**src/rtl/alarm_tone_gen_if.sv**
```systemverilog
// Control/status bundle of the alarm tone generator.
// The master drives requests; the slave (the generator) drives the tone and status.
interface alarm_tone_gen_if;
    logic       ena;
    logic [2:0] alarm_in;
    logic       ack;
    logic       tone_out;
    logic [1:0] active_ch;
    logic       busy;
    logic [2:0] latched;

    modport master (
        output ena, alarm_in, ack,
        input  tone_out, active_ch, busy, latched
    );

    modport slave (
        input  ena, alarm_in, ack,
        output tone_out, active_ch, busy, latched
    );
endinterface

```
**src/rtl/alarm_tone_gen.sv**
```systemverilog
// Three-channel priority alarm tone generator: a beeping square wave with on/off cadence.
// The tone pitch follows the highest-priority alarm, and a sticky per-channel latch is cleared by ack.
module alarm_tone_gen #(
    parameter int unsigned DIV1    = 4,
    parameter int unsigned DIV2    = 6,
    parameter int unsigned DIV3    = 8,
    parameter int unsigned CAD_ON  = 16,
    parameter int unsigned CAD_OFF = 16
) (
    input  logic              clk,
    input  logic              rst_n,
    alarm_tone_gen_if.slave   bus
);
    typedef enum logic [1:0] {IDLE, TONE_ON, TONE_OFF} state_t;

    localparam logic [7:0] CAD_ON_LAST  = 8'(CAD_ON - 1);
    localparam logic [7:0] CAD_OFF_LAST = 8'(CAD_OFF - 1);

    state_t     state_q, state_d;
    logic [7:0] div_cnt_q, div_cnt_d;
    logic [7:0] cad_cnt_q, cad_cnt_d;
    logic       tone_q, tone_d;
    logic [1:0] active_q, active_d;
    logic       busy_q, busy_d;
    logic [2:0] latched_q, latched_d;
    logic [1:0] hi_ch;

    function automatic logic [1:0] highest(input logic [2:0] req);
        if (req[2])      return 2'd3;
        else if (req[1]) return 2'd2;
        else if (req[0]) return 2'd1;
        else             return 2'd0;
    endfunction

    function automatic logic [7:0] div_last(input logic [1:0] ch);
        case (ch)
            2'd2:    return 8'(DIV2 - 1);
            2'd3:    return 8'(DIV3 - 1);
            default: return 8'(DIV1 - 1);
        endcase
    endfunction

    always_comb begin
        state_d   = state_q;
        div_cnt_d = div_cnt_q;
        cad_cnt_d = cad_cnt_q;
        tone_d    = tone_q;
        active_d  = active_q;
        latched_d = latched_q;
        hi_ch     = highest(bus.alarm_in);

        if (bus.ena) begin
            // a channel asserting on the ack edge stays latched
            latched_d = (bus.ack ? 3'b000 : latched_q) | bus.alarm_in;
            case (state_q)
                IDLE: begin
                    if (hi_ch != 2'd0) begin
                        state_d   = TONE_ON;
                        active_d  = hi_ch;
                        div_cnt_d = 8'd0;
                        cad_cnt_d = 8'd0;
                        tone_d    = 1'b0;
                    end
                end
                TONE_ON: begin
                    if (hi_ch > active_q) begin
                        active_d  = hi_ch;
                        div_cnt_d = 8'd0;
                        cad_cnt_d = 8'd0;
                        tone_d    = 1'b0;
                    end else if (cad_cnt_q == CAD_ON_LAST) begin
                        state_d   = TONE_OFF;
                        div_cnt_d = 8'd0;
                        cad_cnt_d = 8'd0;
                        tone_d    = 1'b0;
                    end else begin
                        cad_cnt_d = cad_cnt_q + 8'd1;
                        if (div_cnt_q == div_last(active_q)) begin
                            tone_d    = ~tone_q;
                            div_cnt_d = 8'd0;
                        end else begin
                            div_cnt_d = div_cnt_q + 8'd1;
                        end
                    end
                end
                TONE_OFF: begin
                    if (cad_cnt_q == CAD_OFF_LAST) begin
                        div_cnt_d = 8'd0;
                        cad_cnt_d = 8'd0;
                        if (hi_ch != 2'd0) begin
                            state_d  = TONE_ON;
                            active_d = hi_ch;
                        end else begin
                            state_d  = IDLE;
                            active_d = 2'd0;
                        end
                    end else begin
                        cad_cnt_d = cad_cnt_q + 8'd1;
                    end
                end
                default: state_d = IDLE;
            endcase
        end

        busy_d = (state_d != IDLE);
    end

    always_ff @(posedge clk or negedge rst_n) begin
        if (!rst_n) begin
            state_q   <= IDLE;
            div_cnt_q <= 8'd0;
            cad_cnt_q <= 8'd0;
            tone_q    <= 1'b0;
            active_q  <= 2'd0;
            busy_q    <= 1'b0;
            latched_q <= 3'b000;
        end else begin
            state_q   <= state_d;
            div_cnt_q <= div_cnt_d;
            cad_cnt_q <= cad_cnt_d;
            tone_q    <= tone_d;
            active_q  <= active_d;
            busy_q    <= busy_d;
            latched_q <= latched_d;
        end
    end

    assign bus.tone_out  = tone_q;
    assign bus.active_ch = active_q;
    assign bus.busy      = busy_q;
    assign bus.latched   = latched_q;
endmodule

```
**src/flat_wrapper.sv**
```systemverilog
// flat-port wrapper written by rule: the top's interface ports become plain ports
module alarm_tone_gen_flat 
#(
    parameter int unsigned DIV1    = 4,
    parameter int unsigned DIV2    = 6,
    parameter int unsigned DIV3    = 8,
    parameter int unsigned CAD_ON  = 16,
    parameter int unsigned CAD_OFF = 16
)
  (clk, rst_n, bus_ena, bus_alarm_in, bus_ack, bus_tone_out, bus_active_ch, bus_busy, bus_latched);
  alarm_tone_gen_if bus_i ();
  input  logic clk;
  input  logic rst_n;
  input wire logic [$bits(bus_i.ena)-1:0] bus_ena;
  input wire logic [$bits(bus_i.alarm_in)-1:0] bus_alarm_in;
  input wire logic [$bits(bus_i.ack)-1:0] bus_ack;
  output wire logic [$bits(bus_i.tone_out)-1:0] bus_tone_out;
  output wire logic [$bits(bus_i.active_ch)-1:0] bus_active_ch;
  output wire logic [$bits(bus_i.busy)-1:0] bus_busy;
  output wire logic [$bits(bus_i.latched)-1:0] bus_latched;
  assign bus_i.ena = bus_ena;
  assign bus_i.alarm_in = bus_alarm_in;
  assign bus_i.ack = bus_ack;
  assign bus_tone_out = bus_i.tone_out;
  assign bus_active_ch = bus_i.active_ch;
  assign bus_busy = bus_i.busy;
  assign bus_latched = bus_i.latched;
  alarm_tone_gen #(.DIV1(DIV1), .DIV2(DIV2), .DIV3(DIV3), .CAD_ON(CAD_ON), .CAD_OFF(CAD_OFF)) u_core (.clk(clk), .rst_n(rst_n), .bus(bus_i));
endmodule
```
**config.mk**
```make
export PLATFORM = ihp-sg13g2
export DESIGN_NAME = alarm_tone_gen_flat
export DESIGN_NICKNAME = d
export VERILOG_FILES = /design/src/rtl/alarm_tone_gen_if.sv /design/src/rtl/alarm_tone_gen.sv /design/src/flat_wrapper.sv
export SDC_FILE = /design/constraint.sdc
export NUM_CORES = 1
export LEC_CHECK = 0
export BUFFER_PORTS_ARGS = -buffer_cell sg13g2_buf_4
export CELL_PAD_IN_SITES_DETAIL_PLACEMENT = 1
export CELL_PAD_IN_SITES_GLOBAL_PLACEMENT = 1
export CORE_MARGIN = 35
export CORE_UTILIZATION = 35
export DETAILED_ROUTE_END_ITERATION = 6
export PLACE_DENSITY_LB_ADDON = 0.25
export REMOVE_ABC_BUFFERS = 1
export SLEW_MARGIN = 20
export SYNTH_ARGS = -nofsm -noshare
export SYNTH_HDL_FRONTEND = slang
export SYNTH_SLANG_ARGS = --single-unit
export TNS_END_PERCENT = 5
```
**constraint.sdc**
```tcl
create_clock -name clk -period 2.5 [get_ports clk]
set_input_delay 0.25 -clock clk [delete_from_list [all_inputs] [get_ports clk]]
set_output_delay 0.25 -clock clk [all_outputs]
set_load 0.005 [all_outputs]
```
==> results of run 1 <==
-- synthesized netlist by cell type --
library cell,number,share of area
nand2b_2,1,0.0055
nand3_1,6,0.021
nor4_1,6,0.025
nor2b_1,4,0.014
or2_1,5,0.017
nand4_1,2,0.0083
nor2_1,12,0.033
and3_1,1,0.0048
buf_8,1,0.0090
a21oi_1,7,0.024
buf_1,1,0.0028
a21oi_2,1,0.0055
nand2_1,11,0.030
mux2_1,1,0.0069
nor4_2,1,0.0083
dfrbpq_1,25,0.47
nor3_1,5,0.017
nand2_2,1,0.0041
buf_4,2,0.011
xnor2_1,6,0.033
nand2b_1,7,0.024
nand3b_1,1,0.0048
a221oi_1,1,0.0055
a22oi_1,11,0.045
a21o_1,2,0.0097
or3_2,2,0.011
and2_1,5,0.017
inv_1,16,0.033
o21ai_1,22,0.076
mux2_2,1,0.0076
nor3_2,1,0.0062
or2_2,2,0.0083
and4_1,1,0.0055
-- flip-flops by register name, indices dropped and copies added (netlist names) --
register,count
u_core.bus.active_ch,2
u_core.bus.busy,1
u_core.bus.latched,3
u_core.bus.tone_out,1
u_core.cad_cnt_q,8
u_core.div_cnt_q,8
u_core.state_q,2
-- power by group --
group	total [uW]	switching [uW]	internal, uW
Combinational	280	152	128
Clock	164	86.6	77.5
Sequential	712	68.7	643
-- worst max-delay path: cells and delay by family (launching register included) --
kind,cells,cell delay (ns)
AOI/OAI and AO/OA,2,0.27
buffers and inverters,1,0.16
DFF,1,0.22
and+or+nand+nor,3,0.68
-- final timing paths --
check                                                   from                                end  slack, ns  depth (start not counted)
min reg2reg                u_core.bus.latched[0]$_DFFE_PN0P_  u_core.bus.latched[0]$_DFFE_PN0P_       0.32                          2
max in group asynchronous                              rst_n    u_core.div_cnt_q[5]$_DFFE_PN0P_       1.77                          3
min                                                    rst_n  u_core.bus.latched[1]$_DFFE_PN0P_       0.25                          1
min in group clk                             bus_alarm_in[0]  u_core.bus.latched[0]$_DFFE_PN0P_       0.27                          3
max reg2reg                  u_core.cad_cnt_q[6]$_DFFE_PN0P_    u_core.div_cnt_q[3]$_DFFE_PN0P_       1.04                          6
max                          u_core.cad_cnt_q[6]$_DFFE_PN0P_    u_core.div_cnt_q[3]$_DFFE_PN0P_       1.04                          6
-- per-layer routing --
metal	vias to the layer above	routed length, um
Metal2	578	2460
Metal1	662	-
Metal5	-	0
Metal4	0	35
Metal3	13	2500
-- area by class of cell --
| cell class | count | share of cell area |
|---|---|---|
| repair buffers | 19 | 0.0803 |
| clock buffers | 5 | 0.0251 |
| clock inverters | 3 | 0.00564 |
| inverters | 16 | 0.0301 |
| multi-input cells | 126 | 0.436 |
| flip-flops and latches | 25 | 0.423 |
-- cells by family (layout without fill, tap and decap cells) --
group,after synthesis,after routing,share of synthesized area
buf+inv,20,43,0.0558
xor+xnor,6,6,0.0331
flops,25,25,0.465
compound gates,44,44,0.166
mux,2,2,0.0145
simple gates,74,74,0.265
-- stage by stage --
step | instance area [sq um] | power, uW | worst slack, ns
3_3_place_gp | 2810 | 994 | 1.03
5_1_grt | 2890 | 1220 | 0.919
6_report | 2890 | 1160 | 1.04
4_1_cts | 2890 | 1170 | 1.04
2_1_floorplan | 2570 | 883 | 1.33
3_5_place_dp | 2810 | 1000 | 0.968
==> results.json, run 1 <==
{
  "grtUsagemetal2": 0.0637,
  "yosys_warnings": 1,
  "cp_cell_sequence": "nor4_2 -> a21oi_2 -> or3_2 -> buf_1 -> nand3b_1 -> o21ai_1",
  "ys_ff_latch": 25,
  "leakagePower_uw": 0.260,
  "cp_slowest_stage_delay_ns": 0.27,
  "worst_slew_pin_slew_ns": 0.483,
  "rsz0062_at_grt": "false",
  "detailed_place_hpwl_um": 4000,
  "fp.dieH_um": 157,
  "antenna_found_initial": 0,
  "drt.antenna.violating_nets": 0,
  "drc_errors": 0,
  "first_iter_violations": 97,
  "cp-start-kind": "flip-flop",
  "grt_use_metal4": 0,
  "area_growth_pct": 9.92,
  "final_common_cell": "dfrbpq_1",
  "fmax_mhz": 686,
  "post-route-util": 0.403,
  "seq_area_frac_synth": 0.465,
  "initial_utilization": 0.366,
  "layout-drive-gt1-share": 0.144,
  "numCtsBuffers": 5,
  "arrival_ns": 1.52,
  "clkTransAtPathRegs_ns": 0.05,
  "synthDistinctLibCells": 33,
  "final_cells": 194,
  "htreeDepth": 2,
  "hold_ws_ns": 0.251,
  "max-vdd-ir-drop_v": 0.00297,
  "multi_input_area_sq_mm": 0.00126,
  "wl_um": 5000,
  "finalCritPeriodShare": 0.583,
  "drt_first_pass_iters": 4,
  "slew_viol_final": 0,
  "endpoint_kind": "flip-flop",
  "clock_sinks": 25,
  "die_area_sq_mm": 0.0246,
  "dp_cells": 186,
  "clock_latency_ns": 0.20,
  "fin_nets": 200,
  "antenna_cells": 0,
  "grt_pass1_vias": 1361,
  "seqCellArea_sq_mm": 0.00122,
  "ios": 14,
  "layout_min_cycle_time_ns": 1.46,
  "fp-row-count": 22,
  "vias": 1253,
  "clk_path_buf_depth": 2,
  "cts_tree": "built",
  "metal3_usage": 0.0534,
  "crit_type": "flip-flop to flip-flop",
  "viasPerCell": 6.46,
  "fillers": 532,
  "hold_buffers": 0,
  "fin_setup_tns_ns": 0,
  "gp_congestion": 0.515,
  "p_per_area_mw_per_mm2": 399,
  "status": "complete, no violations",
  "postCtsSetupBuffers": 0,
  "slowest_stage": "nor4_2",
  "grt_max_degree": 9,
  "grt_util_all_layers": 0.0290,
  "grt_first_pass_wirelength_um": 8290,
  "crit_fanout": 8,
  "avgSynthCellArea_sq_um": 15.4,
  "synthCells": 171,
  "drv_fanout": 0,
  "die_w_um": 157,
  "netlist_area_sq_mm": 0.00263,
  "final_hold_viol_count": 0,
  "max_cap_viol_count": 0,
  "finalSetupViolations": 0,
  "hold_path_class": "primary input to async pin",
  "final_cell_mix": "25 x dfrbpq_1, 22 x o21ai_1, 19 x inv_1, 18 x buf_4, 12 x nor2_1",
  "top_usage_layer": "Metal2",
  "coreArea_sq_mm": 0.00719,
  "worstPathRequired_ns": 2.57,
  "cts-root-buf": "buf_4",
  "post_cts_resized": 0,
  "maxSlewHeadroom": 0.807,
  "skew_ns": 0.00761,
  "grt_remaining_overflow": 0,
  "wl_per_cell_um": 25.8,
  "taps": 0,
  "port_buffers": 13
}
Note: power is estimated with default switching activity, not from simulation.
==> inputs of run 2 (changes only) <==
==> constraint.sdc (replaced) <==
create_clock -name clk -period 1.4 [get_ports clk]
set_input_delay 0.14 -clock clk [delete_from_list [all_inputs] [get_ports clk]]
set_output_delay 0.14 -clock clk [all_outputs]
set_load 0.005 [all_outputs]
==> run 2 against run 1 <==
  * Global-route usage is 0.14 points higher
  * Final area is 1.8% higher
  * Fmax is 20% higher
  * Largest power group unchanged
  * Non-clock buffer count is 7 higher
  * Power is 82% higher
  * Sequential share of layout area is 0.76 points lower
  * Clock skew is 0.0027 ns lower
==> results.json, run 2 (same netlist as run 1, synthesis figures left out) <==
{
  "status": "complete, no violations",
  "max-vdd-ir-drop_v": 0.00879,
  "coreArea_sq_mm": 0.00719,
  "first_iter_violations": 96,
  "maxSlewHeadroom": 0.894,
  "arrival_ns": 1.29,
  "numCtsBuffers": 5,
  "r2r_cells": 6,
  "ios": 14,
  "hold_buffers": 0,
  "r2r_slack_ns": 0.18,
  "vias": 1334,
  "crit_fanout": 7,
  "crit_type": "flip-flop to flip-flop",
  "fp-row-count": 22,
  "grt_first_pass_wirelength_um": 8590,
  "wl_um": 5340,
  "finalCritPeriodShare": 0.871,
  "power.total_uw": 2110,
  "drv_fanout": 0,
  "die_w_um": 157,
  "cp_slowest_stage_delay_ns": 0.25,
  "initial_utilization": 0.366,
  "viasPerCell": 6.64,
  "fmax_mhz": 820,
  "layout_min_cycle_time_ns": 1.22,
  "slowest_stage": "or3_2",
  "crit_buf_inv": 1,
  "final_cells": 201,
  "fin_setup_tns_ns": 0,
  "drc_errors": 0,
  "max_cap_viol_count": 0,
  "dp_cells": 191,
  "post-route-util": 0.410,
  "antenna_found_initial": 0,
  "grt_max_degree": 9,
  "slew_viol_final": 0,
  "rsz0062_at_grt": "false",
  "cts_tree": "built",
  "cp_cell_sequence": "nor4_2 -> a21oi_2 -> or3_2 -> buf_1 -> nand2b_1 -> o21ai_1",
  "critPathTopFamily": "simple AND/OR/NAND/NOR gates",
  "taps": 0,
  "grt_util_all_layers": 0.0304,
  "clock_sinks": 25,
  "final_cell_mix": "25 x dfrbpq_1, 22 x o21ai_1, 19 x inv_1, 18 x buf_4",
  "htreeDepth": 2,
  "layout-drive-gt1-share": 0.144,
  "wl_per_cell_um": 26.5,
  "cts-root-buf": "buf_4",
  "worst_slew_pin_slew_ns": 0.265,
  "drt_first_pass_iters": 4,
  "grt_remaining_overflow": 0,
  "final_common_cell": "dfrbpq_1",
  "fillers": 526,
  "r2r_start": "u_core.cad_cnt_q[6]$_DFFE_PN0P_",
  "p_per_area_mw_per_mm2": 715,
  "clkTransAtPathRegs_ns": 0.05,
  "skew_ns": 0.00493,
  "clk_path_buf_depth": 2,
  "gp_congestion": 0.515,
  "drt.antenna.violating_nets": 0,
  "antenna_cells": 0,
  "fp.dieH_um": 157,
  "port_buffers": 13,
  "r2r_end": "u_core.bus.active_ch[0]$_DFFE_PN0P_",
  "worstPathRequired_ns": 1.47,
  "cp-start-kind": "flip-flop",
  "final_hold_viol_count": 0,
  "endpoint_kind": "flip-flop",
  "fin_nets": 207,
  "area_growth_pct": 11.9,
  "die_area_sq_mm": 0.0246,
  "detailed_place_hpwl_um": 4130,
  "clock_latency_ns": 0.20,
  "finalSetupViolations": 0,
  "grt_pass1_vias": 1404,
  "leakagePower_uw": 0.256,
  "hold_path_class": "primary input to async pin"
}
run 2: cell count changes in the layout (fill, tap and decap cells not counted):
cell	delta
buf_2	+1
buf_1	+6
run 2: final cells by class:
| type | instances | area, sq um | area share |
|---|---|---|---|
| sequential | 25 | 1220 | 0.416 |
| timing repair buffer | 26 | 285 | 0.0967 |
| inverter | 16 | 87.1 | 0.0296 |
| clock buffer | 5 | 72.6 | 0.0246 |
| clock inverter | 3 | 16.3 | 0.00554 |
| multi-input combinational | 126 | 1260 | 0.428 |
run 2: timing repair:
action                                  in CTS  in global routing
setup buffers                                0                  2
resized for setup                            0                  0
endpoints found under the setup margin       0                  6
hold endpoints to repair                     0                  0
run 2: per-layer routing:
layer	vias to the layer above	routed length [um]	global-route usage
Metal5	-	0	0
Metal4	0	141	0
Metal3	34	2650	0.0553
Metal1	679	-	-
Metal2	621	2540	0.0675
run 2: worst max path at each step:
stage / from / endpoint / slack, ns / cells after the start
floorplan: u_core.cad_cnt_q[6]$_DFFE_PN0P_ / u_core.div_cnt_q[1]$_DFFE_PN0P_ / 0.25 / 5
global placement: bus_alarm_in[2] / u_core.bus.active_ch[1]$_DFFE_PN0P_ / 0.14 / 6
detailed placement: u_core.bus.active_ch[0]$_DFFE_PN0P_ / u_core.div_cnt_q[7]$_DFFE_PN0P_ / 0.08 / 6
CTS: u_core.bus.active_ch[0]$_DFFE_PN0P_ / u_core.div_cnt_q[7]$_DFFE_PN0P_ / 0.06 / 6
global route: u_core.cad_cnt_q[6]$_DFFE_PN0P_ / u_core.bus.active_ch[0]$_DFFE_PN0P_ / 0.06 / 6
finish: u_core.cad_cnt_q[6]$_DFFE_PN0P_ / u_core.bus.active_ch[0]$_DFFE_PN0P_ / 0.18 / 6
run 2: report_power, final:
| part | switching (uW) | internal (uW) |
|---|---|---|
| combinational | 282 | 250 |
| clock | 163 | 139 |
| sequential | 124 | 1150 |
run 2: per-stage QoR:
step	area, sq um	worst slack, ns	hold WS, ns
floorplan	2570	0.250	0.237
CTS	2930	0.0650	0.144
finish	2950	0.181	0.149
global placement	2840	0.142	0.317
detailed placement	2840	0.0750	0.320
global route	2950	0.0625	0.140
